<file path="src/rtl/btn_pkg.sv">
// Shared definitions for button click decoding: click event codes and FSM state encoding.
package btn_pkg;

    localparam logic [1:0] CLICK_SINGLE = 2'b01;
    localparam logic [1:0] CLICK_DOUBLE = 2'b10;
    localparam logic [1:0] CLICK_TRIPLE = 2'b11;

    typedef enum logic [0:0] {
        IDLE = 1'b0,
        WAIT = 1'b1
    } click_state_t;

endpackage

</file>
<file path="src/rtl/click_window_timer.sv">
// Window timer for button logic: counts enabled cycles since the last clear and
// flags the final cycle of a WINDOW_CYCLES-long window.
module click_window_timer #(
    parameter int WINDOW_CYCLES = 25_000_000,
    parameter int WIN_W         = 25
) (
    input  logic CLK,
    input  logic reset,
    input  logic clear,
    input  logic enable,
    output logic timeout
);

    logic [WIN_W-1:0] count_reg;

    always_ff @(posedge CLK) begin
        if (reset || clear) begin
            count_reg <= '0;
        end else if (enable) begin
            count_reg <= count_reg + WIN_W'(1);
        end
    end

    assign timeout = (count_reg == WIN_W'(WINDOW_CYCLES - 1));

endmodule

</file>
<file path="src/rtl/btn_click_decoder.sv">
// Groups one-cycle button pulses into single/double(/triple) click events held behind
// a valid/ready handshake. Define BTN_CLICK_TRIPLE_EN to enable triple-click decoding.
module btn_click_decoder
    import btn_pkg::*;
#(
    parameter int WINDOW_CYCLES = 25_000_000,
    parameter int WIN_W         = 25
) (
    input  logic       CLK,
    input  logic       reset,
    input  logic       btnPulse,
    output logic       evtValid,
    output logic [1:0] evtCode,
    input  logic       evtReady,
    output logic       evtDrop
);

`ifdef BTN_CLICK_TRIPLE_EN
    localparam logic [2:0] MAX_CLICKS = 3'd3;
`else
    localparam logic [2:0] MAX_CLICKS = 3'd2;
`endif

    click_state_t state_reg, state_next;
    logic [1:0]   clicks_reg, clicks_next;
    logic         evt_valid_reg, evt_valid_next;
    logic [1:0]   evt_code_reg, evt_code_next;
    logic         evt_drop_reg, evt_drop_next;

    logic         finalize;
    logic [1:0]   fin_code;
    logic         timer_clr;
    logic         timer_en;
    logic         timeout;

    click_window_timer #(
        .WINDOW_CYCLES (WINDOW_CYCLES),
        .WIN_W         (WIN_W)
    ) u_window_timer (
        .CLK     (CLK),
        .reset   (reset),
        .clear   (timer_clr),
        .enable  (timer_en),
        .timeout (timeout)
    );

    always_ff @(posedge CLK) begin
        if (reset) begin
            state_reg     <= IDLE;
            clicks_reg    <= 2'd0;
            evt_valid_reg <= 1'b0;
            evt_code_reg  <= 2'b00;
            evt_drop_reg  <= 1'b0;
        end else begin
            state_reg     <= state_next;
            clicks_reg    <= clicks_next;
            evt_valid_reg <= evt_valid_next;
            evt_code_reg  <= evt_code_next;
            evt_drop_reg  <= evt_drop_next;
        end
    end

    // A pulse always takes priority over a timeout landing in the same cycle.
    always_comb begin
        state_next  = state_reg;
        clicks_next = clicks_reg;
        finalize    = 1'b0;
        fin_code    = clicks_reg;
        case (state_reg)
            IDLE: begin
                if (btnPulse) begin
                    state_next  = WAIT;
                    clicks_next = 2'd1;
                end
            end
            WAIT: begin
                if (btnPulse) begin
                    if (({1'b0, clicks_reg} + 3'd1) < MAX_CLICKS) begin
                        clicks_next = clicks_reg + 2'd1;
                    end else begin
                        finalize    = 1'b1;
                        fin_code    = MAX_CLICKS[1:0];
                        state_next  = IDLE;
                        clicks_next = 2'd0;
                    end
                end else if (timeout) begin
                    finalize    = 1'b1;
                    state_next  = IDLE;
                    clicks_next = 2'd0;
                end
            end
            default: begin
                state_next  = IDLE;
                clicks_next = 2'd0;
            end
        endcase
    end

    // The slot counts as free when the held event is being taken this same cycle.
    always_comb begin
        timer_clr      = (state_reg != WAIT) || btnPulse || finalize;
        timer_en       = (state_reg == WAIT);
        evt_valid_next = evt_valid_reg && !evtReady;
        evt_code_next  = evt_code_reg;
        evt_drop_next  = 1'b0;
        if (finalize) begin
            if (!evt_valid_reg || evtReady) begin
                evt_valid_next = 1'b1;
                evt_code_next  = fin_code;
            end else begin
                evt_drop_next  = 1'b1;
            end
        end
    end

    assign evtValid = evt_valid_reg;
    assign evtCode  = evt_code_reg;
    assign evtDrop  = evt_drop_reg;

endmodule

</file>
<file path="config.mk">
export PLATFORM = asap7
export DESIGN_NAME = btn_click_decoder
export DESIGN_NICKNAME = d
export VERILOG_FILES = /design/src/rtl/btn_pkg.sv /design/src/rtl/click_window_timer.sv /design/src/rtl/btn_click_decoder.sv
export SDC_FILE = /design/constraint.sdc
export NUM_CORES = 1
export LEC_CHECK = 0
export ABC_CLOCK_PERIOD_IN_PS = 290
export BUFFER_PORTS_ARGS = -buffer_cell BUFx3_ASAP7_75t_R
export CAP_MARGIN = 15
export CORE_ASPECT_RATIO = 1.2
export CORE_MARGIN = 1.2
export CORE_UTILIZATION = 35
export CORNER = BC
export DETAILED_ROUTE_END_ITERATION = 10
export SYNTH_ARGS = -nofsm -noshare
export SYNTH_HDL_FRONTEND = slang
export SYNTH_HIERARCHICAL = 1
export SYNTH_MINIMUM_KEEP_SIZE = 0
export SYNTH_SLANG_ARGS = --single-unit
</file>
<file path="constraint.sdc">
# times in ps, capacitances in fF
create_clock -name CLK -period 290 [get_ports CLK]
set_input_delay 43.5 -clock CLK [delete_from_list [all_inputs] [get_ports CLK]]
set_output_delay 43.5 -clock CLK [all_outputs]
set_load 2 [all_outputs]
</file>
==> Yosys cells after proc, flatten, opt, wreduce, memory -nomap -nowiden <==
Index checks and enable logic that the tools add are counted.
{ "op_classes": {"reduce_logical": 10, "n_addsub": 3, "bitwise": 2, "eq_ne": 3, "magnitude_cmp": 1, "muxes": 20} }
{ "ops": {"columns": ["operator", "n"], "rows": [
  ["25-bit by 1-bit adder with 25-bit output (second input constant)", 1],
  ["25-bit equality test (second input constant)", 1],
  ["2-bit 2-to-1 mux", 7],
  ["1-bit 2-to-1 mux", 11],
  ["1-bit logical OR", 4],
  ["2-bit case mux with 2 select lines", 1],
  ["2-bit AND reduction", 2],
  ["2-bit by 1-bit adder with 3-bit output (second input constant)", 1],
  ["3-bit by 2-bit < comparator with 1-bit output (second input constant)", 1],
  ["3-bit by 2-bit inequality test with 1-bit output (second input constant)", 1],
  ["2-bit by 1-bit adder with 2-bit output (second input constant)", 1],
  ["1-bit zero test", 2],
  ["2-bit inequality test (second input constant)", 1],
  ["1-bit NOT", 2],
  ["1-bit case mux with 2 select lines", 1],
  ["2-bit OR reduction", 1],
  ["1-bit logical AND", 1]
]} }
{ "totals": {"output_inout_bits": 4, "word_cells": 45, "in_bits": 4, "reg_bits": 32} }

==> Depth between registers and ports, before layout <==
Gate-level depths: netlist of the first run.
{ "logic_depth": {"word_depth": 7, "ltp_mapped": 9, "depth_no_buf": 8} }

==> Modules after synthesis <==
The synthesis of the first run kept the hierarchy.
{ "by_module_without_submodules": {"columns": ["mod", "n_inst", "area_each_um2", "seq_area_each_um2", "cells_each"], "rows": [
  ["click_window_timer", 1, 19.989, 7.290, 156],
  ["btn_click_decoder", 1, 4.214, 1.750, 35]
]} }

==> Least setup slack after synthesis of the first run <==
OpenSTA, ideal clock, no wires.
{ "synth_timing": {"kind": "register to register", "from": "register u_window_timer.count_reg[12]", "to": "register u_window_timer.count_reg[11]", "arrival_ps": 250.3, "path_slack_ps": 33.3, "synth_period_minus_slack_ps": 256.7, "path_buffers": 2, "required_ps": 283.6, "setup_time_ps": 6.4, "stages_incl_launch_ff": 10, "path_cell_list": "DFFHQNx1 -> OR3x1 -> OR3x1 -> INVx1 -> AND5x1 -> OR3x1 -> NOR2x1 -> BUFx2 -> BUFx2 -> AND2x2"} }
{ "synth_via": {"elab_chain_cells": 6} }
{ "synth_lines": {"columns": ["item", "line", "source"], "rows": [
  ["from (decl)", "click_window_timer.sv:14", "logic [WIN_W-1:0] count_reg;"],
  ["from (signal assigned)", "click_window_timer.sv:20", "count_reg <= count_reg + WIN_W'(1);"],
  ["25-bit equality test", "click_window_timer.sv:24", "assign timeout = (count_reg == WIN_W'(WINDOW_CYCLES - 1));"],
  ["net timeout", "btn_click_decoder.sv:34", "logic timeout;"],
  ["1-bit 2-to-1 mux", "btn_click_decoder.sv:86", "end else if (timeout) begin"],
  ["1-bit 2-to-1 mux", "btn_click_decoder.sv:77", "if (btnPulse) begin"],
  ["1-bit 2-to-1 mux", "btn_click_decoder.sv:69", "case (state_reg)"],
  ["1-bit logical OR", "btn_click_decoder.sv:101", "timer_clr = (state_reg != WAIT) || btnPulse || finalize;"],
  ["net timer_clr", "btn_click_decoder.sv:32", "logic timer_clr;"],
  ["1-bit logical OR", "click_window_timer.sv:17", "if (reset || clear) begin"]
]} }
The timed path passes the listed nets, and every way through them passes these cells.
A chain may end at the register's enable or synchronous reset.

==> Worst setup path after layout of the first run <==
{ "layout_timing": {"from": "register u_window_timer.count_reg[4]", "to": "register u_window_timer.count_reg[9]"} }
Same word-level chain as after synthesis.

==> metrics.cfg, run 1 <==
[min_path]
hold_path.class = in -> reg
hp-start = reset
hold-path-endpoint = evtValid
hold_depth = 2

[synth]
ys_top_cells_by_count = 31 x DFFHQNx1, 22 x INVx1, 20 x OR3x1
synthesis.area_um2 = 24.2
netlist.top_cell.by_area = DFFHQNx1
synth_seq_area_share = 0.373
synth_area_per_cell_um2 = 0.127
netlist_instances = 191
synth_ff_type = DFFHQNx1
synth_fp_nets = 195
synth_area_leaders = DFFHQNx1 37%, OR3x1 7.2%, NOR2x1 5.1%
ys_warn_count = 33
yosysMostFrequentCell = DFFHQNx1
synth.ff_latch_count = 31
synth.distinct_cells = 28
synth.top_cell.area_share = 0.373
async_flop_share = 0

[timing]
worst_pin_slew_ps = 77.8
drv_slew = 0
slew-limit-headroom = 0.757
rsz0062_at_grt = no
finalSetupViolCount = 0
hold_ws_ps = 15.6
fmax_mhz = 3860
finalHoldViolCount = 0
setup_tns_ps = 0
worst_clock_skew_ps = 3.85
period_needed_ps = 259
fin_crit_sh = 0.894

[clocking]
clock_latency_ps = 38
cts-resized-gates = 0
cts_root_buf = BUFx2
clk_pin_slew_worst_paths_ps = 24
cts_setup_buffers = 0
clock-sinks = 31
h-tree-depth = 2
cts_tree = built
numCtsBuffers = 5
ctsHoldBuffers = 0
cts.path.max_buffers = 2

[final_layout]
diodes = 0
largest_register_ffs = 25
design_area_um2 = 27.1
areaGrowthSynthToFinish_pct = 12.1
nNetsFinal = 206
instances_no_fill = 269
postLayoutCoreUtil = 0.406
layout-drive-gt1-share = 0.241

[place]
dpl-instance-area_um2 = 26.3
post-place-cells = 261
finalWeightedCongestion = 0.546
io_buffers = 7
dp_hpwl_um = 305

[power_and_ir_drop]
powerDensity_nw_per_um2 = 10700
seqPwrFrac = 0.559
ir_worst_vdd_mv = 2.27
pwr-share-comb = 0.044
p_clk_frac = 0.397
swShare = 0.236
leakage_nw = 15.6
p_sw_uw = 68.6
p_int_uw = 222

[run]
drv_cap = 0

[floorplan]
dieArea_um2 = 115
start_util = 0.362
die_w_um = 9.99
core_um2 = 66.9
num_rows = 33
io_pins = 8
die_h_um = 11.5

[global_routing]
track_usage = 0.0462
grt_first_pass_wirelength_um = 698
grt_overflow = 0
grt_pass1_vias = 1598
grt_max_degree = 13

[route]
totalWireLength_um = 413
drt-pass1-iter-count = 2
via_per_inst = 6.26
drt_iter0_markers = 23
num_vias = 1684
ant_nets = 0
drc = 0
wl_per_cell_um = 1.54

[setup_path]
r2r-end = u_window_timer/count_reg[9]
worstPathMaxFanout = 12
critPathLaunch = u_window_timer/count_reg[4]
worstPathRequired_ps = 327
r2r_slack_ps = 31
critPathArrivalTime_ps = 296
cp-start-kind = flip-flop
rr_worst_depth = 8
r2r-start = u_window_timer/count_reg[4]
worstSetupPathType = reg -> reg
end_kind = flip-flop

[outcome]
status = finished clean

-- worst max-delay path, cell delays in order, from the launching register on --
cell	delay, ps
DFFHQNx1	49
OR4x1	37
OR3x1	32
INVx1	9
AND5x1	34
OR3x1	18
NOR2x1	27
BUFx3	31
AND2x2	19
-- power groups by stage --
stage,registers [mW],clock network (mW),logic [mW]
2_1_floorplan,0.169,0,0.0104
3_5_place_dp,0.169,0,0.0129
6_report,0.163,0.116,0.0129
4_1_cts,0.163,0.117,0.0129
3_3_place_gp,0.169,0,0.0129
5_1_grt,0.163,0.122,0.0135
-- per-layer routing --
metal | GRT usage | up-vias | routed length, um
M7 | 0 | - | 0
M6 | 0 | 0 | 0
M5 | 0.0132 | 0 | 8
M4 | 0.0170 | 8 | 29
M3 | 0.0961 | 70 | 209
M2 | 0.0975 | 907 | 165
M1 | - | 699 | -
-- layout make-up --
class | count | area, um^2
clock buffer | 7 | 0.714
clock inverter | 1 | 0.0729
fill | 356 | 39.7
inverter | 23 | 1.02
multi-input combinational | 130 | 13.4
sequential | 31 | 9.04
tap | 66 | 1.92
timing repair buffer | 11 | 0.962
-- worst max path at each step --
stage	to	slack, ps
floorplan	u_window_timer/count_reg[11]	33
global placement	u_window_timer/count_reg[13]	32
detailed placement	u_window_timer/count_reg[13]	30
CTS	u_window_timer/count_reg[9]	33
global route	u_window_timer/count_reg[9]	24
finish	u_window_timer/count_reg[9]	31
-- cell families after synthesis --
logic type | share of synthesized area
and+or+nand+nor | 0.375
AOI/OAI and AO/OA | 0.145
DFF | 0.373
buffers and inverters | 0.0729
xor gates and xnor gates | 0.0331
-- per-stage QoR --
| stage | power [mW] | setup WS (ps) |
|---|---|---|
| after global placement | 0.182 | 32.0 |
| after CTS | 0.293 | 32.9 |
| final | 0.291 | 30.6 |
| after floorplan | 0.179 | 33.3 |
| after detailed placement | 0.182 | 29.7 |
| after global routing | 0.298 | 23.9 |
-- cells in the final DEF, fill, tap and decap left out, types with 2 or more instances in the layout --
master,netlist,routed
NOR2x1,14,14
OA211x2,3,3
AND5x1,8,8
AO21x1,9,9
AND3x1,10,10
NAND2x1,5,5
OR2x2,7,7
AO21x2,2,2
OR5x1,4,4
OR3x1,20,20
BUFx2,3,5
INVx1,22,22
NOR3x1,4,4
OR4x1,11,11
XOR2x2,3,3
XNOR2x2,2,2
BUFx3,1,11
AND2x2,7,7
OA21x2,2,2
OAI21x1,9,9
DFFHQNx1,31,31
AND4x1,3,3
AOI21x1,4,4
Power figures use the tool's default switching activity.
==> inputs of run 2 (changes only) <==
--- a/config.mk
+++ b/config.mk
@@ -8,11 +8,14 @@
 export ABC_CLOCK_PERIOD_IN_PS = 290
 export BUFFER_PORTS_ARGS = -buffer_cell BUFx3_ASAP7_75t_R
 export CAP_MARGIN = 15
+export CELL_PAD_IN_SITES_DETAIL_PLACEMENT = 0
+export CELL_PAD_IN_SITES_GLOBAL_PLACEMENT = 1
 export CORE_ASPECT_RATIO = 1.2
 export CORE_MARGIN = 1.2
 export CORE_UTILIZATION = 35
 export CORNER = BC
 export DETAILED_ROUTE_END_ITERATION = 10
+export PLACE_DENSITY_LB_ADDON = 0.1
 export SYNTH_ARGS = -nofsm -noshare
 export SYNTH_HDL_FRONTEND = slang
 export SYNTH_HIERARCHICAL = 1
==> metrics.cfg, run 2 (synthesis gave the netlist of run 1 again) <==
[min_path]
hold_depth = 2  ; unchanged
hp-start = reset
hold-path-endpoint = evtValid
hold_path.class = in -> reg

[clocking]
numCtsBuffers = 5  ; unchanged
h-tree-depth = 2  ; unchanged
cts_tree = built
cts_setup_buffers = 0  ; unchanged
clk_pin_slew_worst_paths_ps = 25  ; about the same
ctsHoldBuffers = 0  ; unchanged
cts.path.max_buffers = 2  ; unchanged
cts-resized-gates = 0  ; unchanged
clock-sinks = 31  ; unchanged
cts_root_buf = BUFx2
clock_latency_ps = 39  ; about the same

[floorplan]
num_rows = 33  ; unchanged
dieArea_um2 = 115  ; unchanged
core_um2 = 66.9  ; unchanged
die_w_um = 9.99  ; unchanged
die_h_um = 11.5  ; unchanged
start_util = 0.362  ; unchanged
io_pins = 8  ; unchanged

[timing]
period_needed_ps = 263  ; +4.00 ps
fin_crit_sh = 0.908  ; +0.0138
rsz0062_at_grt = no
hold_ws_ps = 14.6  ; -1.00 ps
worst_pin_slew_ps = 78.4  ; +0.586 ps
finalSetupViolCount = 0  ; unchanged
drv_slew = 0  ; unchanged
fmax_mhz = 3800  ; -1.5%
slew-limit-headroom = 0.755  ; -0.00183
worst_clock_skew_ps = 4.01  ; +0.163 ps
finalHoldViolCount = 0  ; unchanged
setup_tns_ps = 0  ; unchanged

[power_and_ir_drop]
ir_worst_vdd_mv = 3.15  ; +39%
leakage_nw = 16.1  ; +3.1%
powerDensity_nw_per_um2 = 11900  ; +11%

[setup_path]
r2r_slack_ps = 27  ; -4 ps
worstPathMaxFanout = 14  ; +2
cp_num_buf_inv = 2  ; unchanged
cpMaxStageDelayCell = DFFHQNx1
cp-start-kind = flip-flop
cp_cell_sequence = OR4x1, OR3x1, INVx1, AND5x1, OR3x1, NOR2x1, BUFx3, OA21x2, OA21x2
crit_cells = 9  ; +1
end_kind = flip-flop
crit_family = simple AND/OR/NAND/NOR gates
critPathArrivalTime_ps = 303  ; +7 ps
rr_worst_depth = 9  ; +1
r2r-end = u_window_timer/count_reg[0]
r2r-start = u_window_timer/count_reg[4]
cpPeakStageDelay_ps = 49  ; about the same
worstSetupPathType = reg -> reg
worstPathRequired_ps = 330  ; +3 ps

[final_layout]
fillerInstances = 356  ; unchanged
postLayoutCoreUtil = 0.411  ; +0.00545
layout-drive-gt1-share = 0.245  ; +0.00372
areaGrowthSynthToFinish_pct = 13.6
largest_register_ffs = 25  ; unchanged
layout_commonest_cell = DFFHQNx1
final_cell_mix = 31 x DFFHQNx1, 22 x INVx1, 20 x OR3x1, 14 x NOR2x1, 12 x BUFx3
diodes = 0  ; unchanged
nNetsFinal = 207  ; +0.49%
design_area_um2 = 27.5  ; +1.3%

[route]
drt_iter0_markers = 49  ; +110%
drc = 0  ; unchanged
drt-pass1-iter-count = 3  ; +1
via_per_inst = 6.13  ; -2.0%
ant_nets = 0  ; unchanged
wl_per_cell_um = 1.66  ; +8.3%
num_vias = 1656  ; -1.7%
totalWireLength_um = 449  ; +8.7%

[global_routing]
track_usage = 0.0506  ; +0.00433
grt_first_pass_wirelength_um = 743  ; +6.4%
grt_max_degree = 15  ; +2
grt_overflow = 0  ; unchanged
grt_pass1_vias = 1616  ; +1.1%

[place]
io_buffers = 7  ; unchanged
finalWeightedCongestion = 0.524  ; -4.0%
dpl-instance-area_um2 = 26.4  ; +0.33%
dp_hpwl_um = 331  ; +8.7%

[outcome]
status = finished clean

[run]
drv_cap = 0  ; unchanged

run 2: changes by cell type in the layout (fill, tap and decap cells not counted):
| cell | delta |
|---|---|
| BUFx12 | +2 |
| BUFx3 | +1 |
| BUFx4f | -1 |
| INVx3 | -1 |
run 2: worst register-to-register path, stage delays in order (launching register included):
cell and delay, ps:
DFFHQNx1 49, OR4x1 36, OR3x1 32, INVx1 9, AND5x1 34, OR3x1 18
NOR2x1 24, BUFx3 31, OA21x2 20, OA21x2 12
run 2: how the worst max path moves through the flow:
| stage | start | end |
|---|---|---|
| after global routing | u_window_timer/count_reg[2] | u_window_timer/count_reg[0] |
| after CTS | u_window_timer/count_reg[4] | u_window_timer/count_reg[0] |
| final | u_window_timer/count_reg[4] | u_window_timer/count_reg[0] |
| after detailed placement | u_window_timer/count_reg[4] | u_window_timer/count_reg[0] |
| after global placement | u_window_timer/count_reg[4] | u_window_timer/count_reg[0] |
| after floorplan | u_window_timer/count_reg[12] | u_window_timer/count_reg[11] |
run 2: final cells by class:
type | count | area, um^2 | area share
sequential | 31 | 9.04 | 0.329
clock buffer | 8 | 1.06 | 0.0387
multi-input combinational | 130 | 13.4 | 0.487
inverter | 23 | 1.02 | 0.0371
tap | 66 | 1.92 | 0.0700
timing repair buffer | 12 | 1.05 | 0.0382
run 2: through the flow:
step	instances	setup WS [ps]	total power, mW
finish	270	26.6	0.328
global route	270	15.9	0.336
CTS	270	27.5	0.331
detailed placement	262	24.0	0.182
global placement	262	25.8	0.182
floorplan	191	33.3	0.179
run 2: power by group:
part	internal, mW	switching (mW)	leakage, nW	total [mW]
sequential	0.161	0.00134	5.10	0.163
clock	0.0927	0.0602	0.902	0.153
combinational	0.00468	0.00828	10.0	0.0130
total	0.259	0.0698	16.1	0.328
run 2: metal layers:
metal  share of wire  track usage  vias up  routed length, um
M1                 -            -      701                  -
M2              0.41        0.111      891                183
M3              0.51        0.102       54                230
M4             0.058       0.0170       10                 26
M5             0.018       0.0146        0                  8
M6                 0            0        0                  0
M7                 0            0        -                  0
==> inputs of run 3 (changes only) <==
--- a/config.mk
+++ b/config.mk
@@ -16,8 +16,7 @@
 export CORNER = BC
 export DETAILED_ROUTE_END_ITERATION = 10
 export PLACE_DENSITY_LB_ADDON = 0.1
+export RECOVER_POWER = 100
 export SYNTH_ARGS = -nofsm -noshare
 export SYNTH_HDL_FRONTEND = slang
-export SYNTH_HIERARCHICAL = 1
-export SYNTH_MINIMUM_KEEP_SIZE = 0
 export SYNTH_SLANG_ARGS = --single-unit
==> metrics.cfg, run 3 <==
[outcome]
status = finished clean

[route]
drt-pass1-iter-count = 2  ; -1
via_per_inst = 5.91  ; -3.7%
drt_iter0_markers = 33  ; -33%
drc = 0  ; unchanged
totalWireLength_um = 313  ; -30%
ant_nets = 0  ; unchanged
num_vias = 1294  ; -22%
wl_per_cell_um = 1.43  ; -14%

[setup_path]
r2r_slack_ps = 53  ; +26 ps
cpPeakStageDelay_ps = 50  ; about the same
worstPathRequired_ps = 320  ; -10 ps
critPathMostFrequentCell = OR3x1
cp_cell_sequence = OR5x1, OR3x1, OR3x1, OAI21x1, OA211x2
cpMaxStageDelayCell = DFFHQNx1
crit_family = simple AND/OR/NAND/NOR gates
cp-start-kind = flip-flop
cp_num_buf_inv = 0  ; -2
worstPathMaxFanout = 10  ; -4
worstSetupPathType = reg -> reg
critPathArrivalTime_ps = 267  ; -36 ps
r2r-end = u_window_timer.count_reg[20]
r2r-start = state_reg
rr_worst_depth = 5  ; -4
end_kind = flip-flop

[timing]
slew-limit-headroom = 0.741  ; -0.0143
fin_crit_sh = 0.818  ; -0.0903
period_needed_ps = 237  ; -26.2 ps
setup_tns_ps = 0  ; unchanged
worst_pin_slew_ps = 83.0  ; +4.59 ps
finalSetupViolCount = 0  ; unchanged
hold_ws_ps = 12.8  ; -1.79 ps
rsz0062_at_grt = no
drv_slew = 0  ; unchanged
worst_slack_ps = 52.8  ; +26.2 ps
finalHoldViolCount = 0  ; unchanged
fmax_mhz = 4220  ; +11%
worst_clock_skew_ps = 3.30  ; -0.705 ps

[min_path]
hp-start = reset
hold_depth = 2  ; unchanged
hold_path.class = in -> reg
hold-path-endpoint = evtValid

[run]
drv_cap = 0  ; unchanged

[final_layout]
postLayoutCoreUtil = 0.411  ; about the same
final_cell_mix = 31 x DFFHQNx1, 13 x AND3x1, 13 x NAND2x1, 11 x OR3x1, 11 x BUFx2
areaGrowthSynthToFinish_pct = 13.1
nNetsFinal = 162  ; -22%
layout-drive-gt1-share = 0.302  ; +0.0568
largest_register_ffs = 25  ; unchanged
diodes = 0  ; unchanged
layout_commonest_cell = DFFHQNx1
fillerInstances = 288  ; -19%

[clocking]
cts-resized-gates = 0  ; unchanged
ctsHoldBuffers = 0  ; unchanged
clk_pin_slew_worst_paths_ps = 21  ; -4 ps
clock_latency_ps = 37  ; -2 ps
h-tree-depth = 2  ; unchanged
cts_setup_buffers = 0  ; unchanged
cts.path.max_buffers = 2  ; unchanged
cts_root_buf = BUFx2
numCtsBuffers = 5  ; unchanged
cts_tree = built
clock-sinks = 31  ; unchanged

[floorplan]
dieArea_um2 = 100  ; -13%
num_rows = 30  ; -9.1%
start_util = 0.364  ; +0.00188
die_h_um = 10.7  ; -6.8%
io_pins = 8  ; unchanged
core_um2 = 55.5  ; -17%
die_w_um = 9.34  ; -6.6%

[synth]
netlist_instances = 147  ; -23%
yosysMostFrequentCell = DFFHQNx1
synthesis.area_um2 = 20.2  ; -17%
ys_top_cells_by_count = 31 x DFFHQNx1, 13 x AND3x1, 13 x NAND2x1
synth_fp_nets = 151  ; -23%
ys_warn_count = 1  ; -97%
synth.distinct_cells = 27  ; -3.6%
synth_seq_area_share = 0.447  ; +0.0738
synth_area_per_cell_um2 = 0.137  ; +8.5%
synth_ff_type = DFFHQNx1
netlist.top_cell.by_area = DFFHQNx1
synth_area_leaders = DFFHQNx1 45%, AND3x1 5.6%, NAND2x1 5.6%
async_flop_share = 0  ; unchanged
synth.top_cell.area_share = 0.447  ; +0.0738
synth.ff_latch_count = 31  ; unchanged

[global_routing]
grt_pass1_vias = 1202  ; -26%
grt_overflow = 0  ; unchanged
track_usage = 0.0415  ; -0.00908
grt_max_degree = 19  ; +4
grt_first_pass_wirelength_um = 532  ; -28%

[place]
dp_slack_ps = 51.8  ; +27.7 ps
io_buffers = 7  ; unchanged
dp_hpwl_um = 239  ; -28%
finalWeightedCongestion = 0.527  ; +0.55%

[power_and_ir_drop]
powerDensity_nw_per_um2 = 11900  ; -0.70%
leakage_nw = 13.2  ; -18%
ir_worst_vdd_mv = 2.23  ; -29%

==> run 3: changes by cell type after synthesis, moves of 4 or more <==
cell / delta
AND5x1: -6
AO21x1: -8
INVx1: -13
NAND2x1: +8
NOR2x1: -6
OA211x2: +5
OR3x1: -9
OR4x1: -7
OR5x1: -4
==> run 3: through the flow <==
stage | power, mW | area [um^2] | instances
floorplan | 0.176 | 20.2 | 147
global placement | 0.180 | 22.3 | 211
detailed placement | 0.180 | 22.3 | 211
CTS | 0.273 | 22.9 | 219
global route | 0.279 | 22.8 | 219
finish | 0.271 | 22.8 | 219
==> run 3: worst max-delay path by stage <==
stage                                           start  cells past startpoint                            to
after floorplan           u_window_timer.count_reg[3]                      6  u_window_timer.count_reg[23]
final                                       state_reg                      5  u_window_timer.count_reg[20]
after global placement                      state_reg                      5  u_window_timer.count_reg[21]
after detailed placement                    state_reg                      5  u_window_timer.count_reg[20]
after CTS                                   state_reg                      5  u_window_timer.count_reg[20]
after global routing                        state_reg                      5  u_window_timer.count_reg[21]
==> run 3: kinds of logic after synthesis <==
group,synth area share
and+or+nand+nor,0.363
DFF,0.447
AOI/OAI and AO/OA,0.120
buffers and inverters,0.0382
xor gates and xnor gates,0.0317
==> run 3: cell type report <==
type	instances	area, um^2	area share
multi-input cells	103	10.4	0.454
flip-flops and latches	31	9.04	0.396
well taps	60	1.75	0.0766
clock buffers	8	0.671	0.0294
repair buffers	8	0.627	0.0274
inverters	9	0.394	0.0172
==> run 3: power breakdown <==
part,leakage [nW],internal (mW),switching (mW)
registers,5.10,0.161,0.00115
logic,7.67,0.00447,0.00564
clock network,0.435,0.0440,0.0542
==> run 3: per-layer routing <==
layer / vias up / wire length [um] / global-route usage
M7: - / 0 / 0
M2: 711 / 135 / 0.0857
M1: 539 / - / -
M3: 37 / 153 / 0.0830
M4: 7 / 18 / 0.0183
M5: 0 / 6 / 0.0155
M6: 0 / 0 / 0
